$ cat src/rtl/ray_pkg.sv
// Shared types for the ray/AABB stepper: result status, axis encoding and FSM states.
package ray_pkg;

  typedef enum logic [1:0] {
    EXIT    = 2'd0,
    OOB     = 2'd1,
    TIMEOUT = 2'd2,
    INVALID = 2'd3
  } status_t;

  typedef logic [1:0] axis_t;
  localparam axis_t AXIS_NONE = 2'd3;

  // Default-width three-axis bundle for neighbouring stages that do not re-parametrise.
  localparam int unsigned VEC3_W = 16;
  typedef logic [2:0][VEC3_W-1:0] vec3_t;

  typedef enum logic [1:0] {
    IDLE = 2'd0,
    STEP = 2'd1,
    RESP = 2'd2
  } state_t;

endpackage

$ cat src/rtl/ray_axis_eval.sv
// One axis of a stepper iteration: rounded proposal, box/face tests, clamp and halved step.
module ray_axis_eval #(
  parameter int unsigned WIDTH = 16,
  parameter int unsigned SCALE = 0
) (
  input  logic signed [WIDTH+SCALE+2:0] acc_i,
  input  logic signed [WIDTH+SCALE+1:0] step_i,
  input  logic        [WIDTH-1:0]       l_i,
  input  logic        [WIDTH-1:0]       u_i,
  output logic signed [WIDTH+SCALE+2:0] p_o,
  output logic                          in_o,
  output logic                          on_o,
  output logic                          upper_o,
  output logic                          oor_o,
  output logic        [WIDTH-1:0]       clamp_o,
  output logic signed [WIDTH+SCALE+1:0] step_half_o
);
  localparam int unsigned SW = WIDTH + SCALE + 2;
  localparam int unsigned EW = WIDTH + SCALE + 3;

  logic signed [SW-1:0] rounded;
  logic signed [EW-1:0] lo;
  logic signed [EW-1:0] hi;
  logic                 above_max;

  always_comb begin
    // step carries one fractional bit; positive halves round up, negative ones floor
    rounded = step_i >>> 1;
    if (!step_i[SW-1] && step_i[0]) begin
      rounded = rounded + SW'(1);
    end
    p_o = acc_i + {{(EW-SW){rounded[SW-1]}}, rounded};

    lo = {{(EW-WIDTH){1'b0}}, l_i} - EW'(1);
    hi = {{(EW-WIDTH){1'b0}}, u_i} + EW'(1);

    in_o    = (p_o >= lo) && (p_o <= hi);
    on_o    = (p_o == lo) || (p_o == hi);
    upper_o = (p_o == hi);

    above_max = |p_o[EW-2:WIDTH];
    oor_o     = p_o[EW-1] || above_max;
    if (p_o[EW-1]) begin
      clamp_o = '0;
    end else if (above_max) begin
      clamp_o = '1;
    end else begin
      clamp_o = p_o[WIDTH-1:0];
    end

    step_half_o = step_i >>> 1;
  end

endmodule

$ cat src/rtl/ray_aabb_stepper.sv
// Handshaked ray stepper: halving search for the first integer position one unit outside an AABB.
module ray_aabb_stepper
  import ray_pkg::*;
#(
  parameter int unsigned WIDTH    = 16,
  parameter int unsigned SCALE    = 0,
  parameter int unsigned MAX_ITER = 64,
  parameter int unsigned ITER_W   = $clog2(MAX_ITER + 1)
) (
  input  logic                 clock,
  input  logic                 reset,
  input  logic                 in_valid,
  output logic                 in_ready,
  input  logic [3*WIDTH-1:0]   q,
  input  logic [3*WIDTH-1:0]   v,
  input  logic [3*WIDTH-1:0]   l,
  input  logic [3*WIDTH-1:0]   u,
  output logic                 out_valid,
  input  logic                 out_ready,
  output logic [3*WIDTH-1:0]   qp,
  output logic [1:0]           status,
  output logic [1:0]           exit_axis,
  output logic                 exit_upper,
  output logic [ITER_W-1:0]    iters
);
  localparam int unsigned SW = WIDTH + SCALE + 2;
  localparam int unsigned EW = WIDTH + SCALE + 3;

  state_t               state_q, state_d;
  logic                 first_q, first_d;
  logic [ITER_W-1:0]    iter_q, iter_d, iter_inc;
  logic [WIDTH-1:0]     l_q [3];
  logic [WIDTH-1:0]     l_d [3];
  logic [WIDTH-1:0]     u_q [3];
  logic [WIDTH-1:0]     u_d [3];
  logic signed [EW-1:0] acc_q [3];
  logic signed [EW-1:0] acc_d [3];
  logic signed [EW-1:0] p [3];
  logic signed [SW-1:0] step_q [3];
  logic signed [SW-1:0] step_d [3];
  logic signed [SW-1:0] step_half [3];
  logic [WIDTH-1:0]     clamp [3];
  logic [2:0]           in_box, on_face, face_upper, oor;

  logic [3*WIDTH-1:0]   qp_q, qp_d;
  status_t              status_q, status_d;
  axis_t                axis_q, axis_d;
  logic                 upper_q, upper_d;
  logic [ITER_W-1:0]    iters_q, iters_d;

  logic                 invalid_start, step_hold, hit_found;

  for (genvar g = 0; g < 3; g++) begin : g_axis
    ray_axis_eval #(
      .WIDTH (WIDTH),
      .SCALE (SCALE)
    ) u_axis (
      .acc_i       (acc_q[g]),
      .step_i      (step_q[g]),
      .l_i         (l_q[g]),
      .u_i         (u_q[g]),
      .p_o         (p[g]),
      .in_o        (in_box[g]),
      .on_o        (on_face[g]),
      .upper_o     (face_upper[g]),
      .oor_o       (oor[g]),
      .clamp_o     (clamp[g]),
      .step_half_o (step_half[g])
    );
  end

  always_comb begin
    state_d  = state_q;
    first_d  = first_q;
    iter_d   = iter_q;
    l_d      = l_q;
    u_d      = u_q;
    acc_d    = acc_q;
    step_d   = step_q;
    qp_d     = qp_q;
    status_d = status_q;
    axis_d   = axis_q;
    upper_d  = upper_q;
    iters_d  = iters_q;

    iter_inc = iter_q + ITER_W'(1);

    // acc still holds the latched start point during the first STEP cycle
    invalid_start = 1'b0;
    step_hold     = 1'b1;
    for (int unsigned i = 0; i < 3; i++) begin
      if (acc_q[i][WIDTH-1:0] < l_q[i] || acc_q[i][WIDTH-1:0] > u_q[i]) begin
        invalid_start = 1'b1;
      end
      if (step_half[i] != '0) begin
        step_hold = 1'b0;
      end
    end

    unique case (state_q)
      IDLE: begin
        if (in_valid) begin
          state_d = STEP;
          first_d = 1'b1;
          iter_d  = '0;
          for (int unsigned i = 0; i < 3; i++) begin
            l_d[i]    = l[i*WIDTH +: WIDTH];
            u_d[i]    = u[i*WIDTH +: WIDTH];
            acc_d[i]  = {{(EW-WIDTH){1'b0}}, q[i*WIDTH +: WIDTH]};
            step_d[i] = {{(SW-WIDTH){v[i*WIDTH+WIDTH-1]}}, v[i*WIDTH +: WIDTH]} << (SCALE + 1);
          end
        end
      end

      STEP: begin
        first_d = 1'b0;
        if (first_q && invalid_start) begin
          state_d  = RESP;
          status_d = INVALID;
          axis_d   = AXIS_NONE;
          upper_d  = 1'b0;
          iters_d  = '0;
          for (int unsigned i = 0; i < 3; i++) begin
            qp_d[i*WIDTH +: WIDTH] = acc_q[i][WIDTH-1:0];
          end
        end else begin
          iter_d = iter_inc;
          if (&in_box) begin
            acc_d = p;
          end
          if (!step_hold) begin
            step_d = step_half;
          end
          if (|on_face) begin
            state_d   = RESP;
            status_d  = (|oor) ? OOB : EXIT;
            iters_d   = iter_inc;
            hit_found = 1'b0;
            for (int unsigned i = 0; i < 3; i++) begin
              qp_d[i*WIDTH +: WIDTH] = clamp[i];
              if (on_face[i] && !hit_found) begin
                hit_found = 1'b1;
                axis_d    = axis_t'(i);
                upper_d   = face_upper[i];
              end
            end
          end else if (iter_inc == ITER_W'(MAX_ITER)) begin
            state_d  = RESP;
            status_d = TIMEOUT;
            axis_d   = AXIS_NONE;
            upper_d  = 1'b0;
            iters_d  = iter_inc;
            for (int unsigned i = 0; i < 3; i++) begin
              qp_d[i*WIDTH +: WIDTH] = acc_d[i][WIDTH-1:0];
            end
          end
        end
      end

      RESP: begin
        if (out_ready) begin
          state_d = IDLE;
        end
      end

      default: state_d = IDLE;
    endcase
  end

  always_ff @(posedge clock) begin
    if (reset) begin
      state_q  <= IDLE;
      first_q  <= 1'b0;
      iter_q   <= '0;
      qp_q     <= '0;
      status_q <= EXIT;
      axis_q   <= AXIS_NONE;
      upper_q  <= 1'b0;
      iters_q  <= '0;
      for (int unsigned i = 0; i < 3; i++) begin
        l_q[i]    <= '0;
        u_q[i]    <= '0;
        acc_q[i]  <= '0;
        step_q[i] <= '0;
      end
    end else begin
      state_q  <= state_d;
      first_q  <= first_d;
      iter_q   <= iter_d;
      qp_q     <= qp_d;
      status_q <= status_d;
      axis_q   <= axis_d;
      upper_q  <= upper_d;
      iters_q  <= iters_d;
      l_q      <= l_d;
      u_q      <= u_d;
      acc_q    <= acc_d;
      step_q   <= step_d;
    end
  end

  assign in_ready   = (state_q == IDLE);
  assign out_valid  = (state_q == RESP);
  assign qp         = qp_q;
  assign status     = status_q;
  assign exit_axis  = axis_q;
  assign exit_upper = upper_q;
  assign iters      = iters_q;

endmodule
$ cat config.mk
export PLATFORM = asap7
export DESIGN_NAME = ray_aabb_stepper
export DESIGN_NICKNAME = d
export VERILOG_FILES = /design/src/rtl/ray_pkg.sv /design/src/rtl/ray_axis_eval.sv /design/src/rtl/ray_aabb_stepper.sv
export SDC_FILE = /design/constraint.sdc
export NUM_CORES = 1
export LEC_CHECK = 0
export ABC_AREA = 1
export BUFFER_PORTS_ARGS = -buffer_cell BUFx2_ASAP7_75t_R
export CORE_ASPECT_RATIO = 1.75
export CORE_MARGIN = 1
export CORE_UTILIZATION = 45
export CORNER = TC
export CTS_CLUSTER_SIZE = 16
export DETAILED_ROUTE_END_ITERATION = 10
export GPL_ROUTABILITY_DRIVEN = 0
export SLEW_MARGIN = 15
export SYNTH_ARGS = -nofsm -noshare
export SYNTH_HDL_FRONTEND = slang
export SYNTH_HIERARCHICAL = 1
export SYNTH_MINIMUM_KEEP_SIZE = 0
export SYNTH_SLANG_ARGS = --single-unit
export TNS_END_PERCENT = 5
$ cat constraint.sdc
# times in ps, capacitances in fF
create_clock -name clock -period 1925 [get_ports clock]
set_input_delay 0 -clock clock [delete_from_list [all_inputs] [get_ports clock]]
set_output_delay 0 -clock clock [all_outputs]
set_load 5 [all_outputs]
==> results.md, run 1 <==
* Final core occ at 0.517
* Cell Pwr Density at 1540 nW/µm²
* RSZ-0062 raised after global routing: false
* Postcts setup bufs at 0
* Crit start category: flip-flop
* Worst-margin pin slew at 263 ps
* Final Hold Vio Count at 0
* Die ar. at 1320 µm²
* Area share of the largest cell type after synthesis at 0.153
* Maximum VDD drop at 1020 µV
* Main area contributors after synthesis: DFFHQNx1 15%, AOI21x1 11%, OAI21x1 10%
* Starting Density at 0.452
* Num CTS Buffers at 21
* M4 wire len at 856 µm
* CTS root buf: BUFx16f
* Top FF cell, synth: DFFHQNx1
* DR iter-0 viols at 463
* # IOs at 258
* Most common cell after layout, fill and taps aside: BUFx2
* Wire length per cell at 2.47 µm
* Post-synth cell types at 48
* Final setup viols at 0
* Post-synth top area cell: DFFHQNx1
* Share of cells above drive strength 1 at 0.370
* Die H at 47.3 µm
* Synth Register Bits at 277
* Vias post-DR at 41900
* Yosys warning count at 35
* P_leak at 504 nW
* DRT Pass-1 Iters at 4
* GRT Total Usage at 0.132
* CTS Sinks at 277
* Htree depth at 1
* Clock latency on the worst-skew pair at 86 ps
* Total routed wire length on the M2 layer at 4.83 mm
* Syn-to-layout area delta at 14.3%
* Max_cap viols at 0
* Port Buffers at 257
* Mapped Cells at 4735
* Max-slew violations at 0
* CP required at 2000 ps
* Crit path top cell by count: NAND2x1
* Data arrival time of the worst path at 1143 ps
* HPWL after detailed placement at 11.5 mm
* DRT antenna net count at 0
* Tot Pwr at 0.000925 W
* Slowest cell on the critical path: NOR3x1
* M3 WL at 8.64 mm
* Post-synth ARST share at 0
* CP Max Fanout at 36
* Hold buffer count at CTS at 730
* Hold WC Path Type: in -> reg
* Crit path largest cell delay at 97 ps
* Vias in the first global route at 39200
* Largest net degree at the start of global routing at 110
* Core area at 1160 µm²
* Worst Skew at 10.9 ps
* TritonCTS clock tree: done
* Worst Setup Path Type: reg -> reg
* CP endpoint kind: flip-flop
* Synthesized area per cell at 0.111 µm²
* Commonest cells after routing, fill and taps aside: 987 x BUFx2, 667 x INVx1, 595 x NAND2x1, 483 x AOI21x1, 460 x OAI21x1
* Post-route DRC at 0
* Hold WS at 8.51 ps
* Synth Cell Area at 527 µm²
* Seq/Total Area, Yosys at 0.153
* Clock-pin slew on the worst setup and hold paths at 14 ps
* Final nets at 5702
* R2r setup slk at 857 ps
* Setup TNS Final at 0 ps
* CTS Buffer Depth at 3
* DP Area at 539 µm²
* Syn Nets at 4936
* GR Overflow Total at 0
* Final wirelength at 14.6 mm
* Max-slew headroom at 0.179
* Vias per inst at 7.07
* First-pass GRT wire length at 21.8 mm
* Design area at 602 µm²
* Num rows at 167
* Antenna Cells at 0
* DIE WIDTH at 27.9 µm
* Status: finished clean
* Period utilisation layout at 0.555
* Max Fclk at 937 MHz
* Tmin final at 1068 ps
-- power breakdown --
part	switching (W)	internal, W	total (W)	leakage [nW]
registers	0.0000184	0.000192	0.000211	62.1
logic	0.000320	0.000219	0.000539	427
clock network	0.0000696	0.000106	0.000176	14.9
-- metal layers --
layer | track usage | vias up | part of all wire
M1 | - | 16700 | -
M2 | 0.257 | 23400 | 0.33
M3 | 0.333 | 1533 | 0.59
M4 | 0.0153 | 178 | 0.059
M5 | 0.0194 | 0 | 0.020
M6 | 0 | 0 | 0
M7 | 0 | - | 0
-- worst max-delay path, delay by kind of cell (launching register included) --
kind / cells / cell delay, ps
adder cells (fa/ha/maj): 1 / 43
buffers and inverters: 7 / 268
AO/OA/AOI/OAI: 6 / 127
flip-flops: 1 / 48
AND/OR/NAND/NOR: 15 / 490
XOR/XNOR: 1 / 45
-- state kept, by name, indices dropped and copies added (netlist names) --
| register | count |
|---|---|
| qp | 48 |
| exit_axis | 2 |
| first_q | 1 |
| step_q | 54 |
| u_q | 48 |
| iters | 7 |
| iter_q | 7 |
| l_q | 48 |
| exit_upper | 1 |
| state_q | 2 |
| acc_q | 57 |
| status | 2 |
-- synth_stat cells (53+ instances only) --
library cell and instances:
AND2x2 61, AND3x1 78, AO21x1 127, AOI21x1 483, BUFx2 213, DFFHQNx1 277, INVx1 672, INVx2 58
NAND2x1 595, NAND2x2 82, NAND3x1 200, NOR2x1 416, NOR2x2 53, NOR3x1 61, OA21x2 403, OAI21x1 460
XNOR2x2 72, XOR2x2 188
-- stage by stage --
stage,cells,setup WS [ps]
5_1_grt,5921,821
6_report,5921,857
4_1_cts,5920,869
3_5_place_dp,5165,885
2_1_floorplan,4735,1140
3_3_place_gp,5165,893
-- kinds of logic (layout without fill, tap and decap cells) --
group / Yosys count / in the layout / share of synthesized area
xor gates and xnor gates: 267 / 267 / 0.0815
adders and majority gates: 25 / 25 / 0.00692
buffers and inverters: 1013 / 1781 / 0.106
and+or+nand+nor: 1635 / 1635 / 0.331
DFF: 277 / 277 / 0.153
AOI/OAI and AO/OA: 1518 / 1518 / 0.321
-- final timing paths --
| path | depth (start not counted) | to | start |
|---|---|---|---|
| setup / recovery | 30 | qp[46] | step_q[53] |
| hold reg to reg | 1 | iter_q[3] | iter_q[3] |
| setup reg to reg | 30 | qp[46] | step_q[53] |
| hold / removal | 6 | step_q[46] | v[9] |
-- cell type report --
| class | instances | area [µm²] |
|---|---|---|
| clock inverter | 2 | 0.496 |
| tap | 418 | 12.2 |
| timing repair buffer | 1010 | 75.0 |
| sequential | 277 | 80.8 |
| fill | 6713 | 562 |
| inverter | 746 | 34.4 |
| multi-input combinational | 3445 | 390 |
| clock buffer | 23 | 8.98 |
Power figures use the tool's default switching activity.
==> run 2, diff against run 1 <==
--- a/config.mk
+++ b/config.mk
@@ -14,6 +14,7 @@
 export CTS_CLUSTER_SIZE = 16
 export DETAILED_ROUTE_END_ITERATION = 10
 export GPL_ROUTABILITY_DRIVEN = 0
+export PLACE_DENSITY = 0.66
 export SLEW_MARGIN = 15
 export SYNTH_ARGS = -nofsm -noshare
 export SYNTH_HDL_FRONTEND = slang
==> constraint.sdc (replaced) <==
# times in ps, capacitances in fF
create_clock -name clock -period 970 [get_ports clock]
set_input_delay 0 -clock clock [delete_from_list [all_inputs] [get_ports clock]]
set_output_delay 0 -clock clock [all_outputs]
set_load 5 [all_outputs]
==> results.md, run 2 (same netlist as run 1, synthesis figures left out) <==
* Status: finished clean
* Wire length per cell at 2.44 µm
* DRT antenna net count at 0
* Sw Pwr at 0.000812 W
* Worst hold path depth at 5
* Final wirelength at 14.5 mm
* M4 wire len at 1.09 mm
* Starting Density at 0.452
* DRT Pass-1 Iters at 4
* Port Buffers at 257
* Max-slew headroom at 0.242
* Vias post-DR at 42400
* Worst Skew at 11.2 ps
* CTS Sinks at 277
* Vias in the first global route at 39300
* Clock-pin slew on the worst setup and hold paths at 14 ps
* Worst Setup Path Type: reg -> reg
* Tmin final at 904 ps
* GR Overflow Total at 0
* Clock latency on the worst-skew pair at 86 ps
* GRT Total Usage at 0.131
* Antenna Cells at 0
* Critical R2R Capture: qp[47]
* Maximum VDD drop at 2550 µV
* HPWL after detailed placement at 11.4 mm
* Post-route DRC at 0
* Htree depth at 1
* TritonCTS clock tree: done
* DIE WIDTH at 27.9 µm
* Max-slew violations at 0
* Critical path endpoint: qp[47]
* Final Hold Vio Count at 0
* Most common cell after layout, fill and taps aside: BUFx2
* RSZ-0062 raised after global routing: false
* Biggest regs: acc_q x57, step_q x54
* Cell Pwr Density at 3070 nW/µm²
* DR iter-0 viols at 556
* Vias per inst at 7.13
* Setup TNS Final at 0 ps
* Period utilisation layout at 0.932
* Logic gate share of total power at 0.579
* Data arrival time of the worst path at 966 ps
* Max FFs per register at 57
* CP required at 1032 ps
* Num rows at 167
* Crit start category: flip-flop
* Crit Reg-Reg Startpoint: step_q[35]
* Max Fclk at 1110 MHz
* Core area at 1160 µm²
* Final setup viols at 0
* Worst r2r path cells at 27
* Critical Path Stages at 27
* Delay-heaviest family, CP: simple AND/OR/NAND/NOR gates
* Biggest register: acc_q
* R2r setup slk at 66 ps
* CTS Buffer Depth at 3
* Die H at 47.3 µm
* CP startpoint: step_q[35]
* CP endpoint kind: flip-flop
* Syn-to-layout area delta at 14.8%
* CTS root buf: BUFx16f
* Final nets at 5712
* CP Max Fanout at 35
* Non-filler cells in the finished layout at 5940
* Seq pwr share at 0.226
* Crit path largest cell delay at 77 ps
* DP Cell Count at 5182
* Worst-margin pin slew at 242 ps
* # IOs at 258
* Pint at 0.00104 W
* P_leak at 509 nW
* Largest net degree at the start of global routing at 105
* Clk network pwr share at 0.195
* Total routed wire length on the M2 layer at 4.76 mm
* Final core occ at 0.520
* Postcts setup bufs at 0
* Num CTS Buffers at 21
* Die ar. at 1320 µm²
* Commonest cells after routing, fill and taps aside: 986 x BUFx2, 667 x INVx1, 595 x NAND2x1, 483 x AOI21x1, 460 x OAI21x1
* Slowest cell on the critical path: BUFx3
* Max_cap viols at 0
* Hold WC Path Type: in -> reg
* Share of cells above drive strength 1 at 0.373
* First-pass GRT wire length at 21.7 mm
* Fillers at 6326
* CP bufs+invs at 6
* Sw frac at 0.438
* M3 WL at 8.35 mm
-- run 2: cell types whose count changed in the layout (fill, tap and decap cells not counted), sizes merged --
| cell | change |
|---|---|
| BUF | +19 |
| CKINVDC | -1 |
| INV | +1 |
-- run 2: cell type report --
| cell class | instances | area (µm²) | area share |
|---|---|---|---|
| Clock buffer | 32 | 9.77 | 0.0162 |
| Clock inverter | 2 | 0.248 | 0.000410 |
| Inverter | 746 | 34.4 | 0.0568 |
| Multi-Input combinational cell | 3445 | 390 | 0.645 |
| Sequential cell | 277 | 80.8 | 0.134 |
| Tap cell | 418 | 12.2 | 0.0202 |
| Timing Repair Buffer | 1020 | 77.2 | 0.128 |
-- run 2: timing repair --
item,in CTS,in global routing
hold buffers,719,1
resized for setup,0,0
endpoints found under the hold margin,211,23
-- run 2: how the worst min path moves through the flow --
stage          startpoint    endpoint  slack (ps)
5_1_grt             reset  exit_upper           4
3_3_place_gp        l[37]      l_q[5]          27
2_1_floorplan       l[32]      l_q[0]          11
4_1_cts             v[18]  step_q[21]        0.05
3_5_place_dp        u[38]      u_q[6]          27
6_report            reset    iters[6]           9
-- run 2: worst reg2reg max path, stage by stage, from the launching register on --
cell,delay (ps)
DFFHQNx1,49
INVx1,66
INVx8,23
NAND2x2,19
XOR2x2,34
NOR2x1,15
FAx1,35
FAx1,47
INVx1,28
NOR3x1,19
AOI21x1,13
OAI21x1,45
NOR2x1,39
NOR2x2,29
XNOR2x2,41
NOR2x1,10
AND3x1,29
INVx1,11
OR3x1,31
OAI22x1,26
NOR2x1,33
AND2x2,37
INVx3,30
AOI21x1,19
AOI21x1,18
BUFx3,77
NAND2x1,47
AOI21x1,17
-- run 2: through the flow --
step | total power, W | setup slack, ps | area (µm²) | hold slack, ps
finish | 0.00185 | 65.8 | 605 | 8.53
global route | 0.00191 | 33.2 | 605 | 4.47
CTS | 0.00185 | 78.5 | 603 | 0.0491
detailed placement | 0.00143 | 89.3 | 540 | 27.4
global placement | 0.00143 | 101 | 540 | 27.4
floorplan | 0.00132 | 185 | 527 | 10.8
-- run 2: power groups by stage --
| stage | Combinational, W | Sequential [W] | Clock [W] |
|---|---|---|---|
| after global placement | 0.00100 | 0.000429 | 0 |
| final | 0.00107 | 0.000419 | 0.000362 |
| after global routing | 0.00112 | 0.000420 | 0.000375 |
| after CTS | 0.00107 | 0.000419 | 0.000364 |
| after detailed placement | 0.00101 | 0.000429 | 0 |
| after floorplan | 0.000904 | 0.000415 | 0 |
-- run 2: routing by layer --
metal | share of wire | vias to the layer above | track usage
M7 | 0 | - | 0
M4 | 0.075 | 182 | 0.0165
M1 | - | 16800 | -
M5 | 0.021 | 0 | 0.0208
M6 | 0 | 0 | 0
M3 | 0.58 | 1871 | 0.323
M2 | 0.33 | 23500 | 0.262
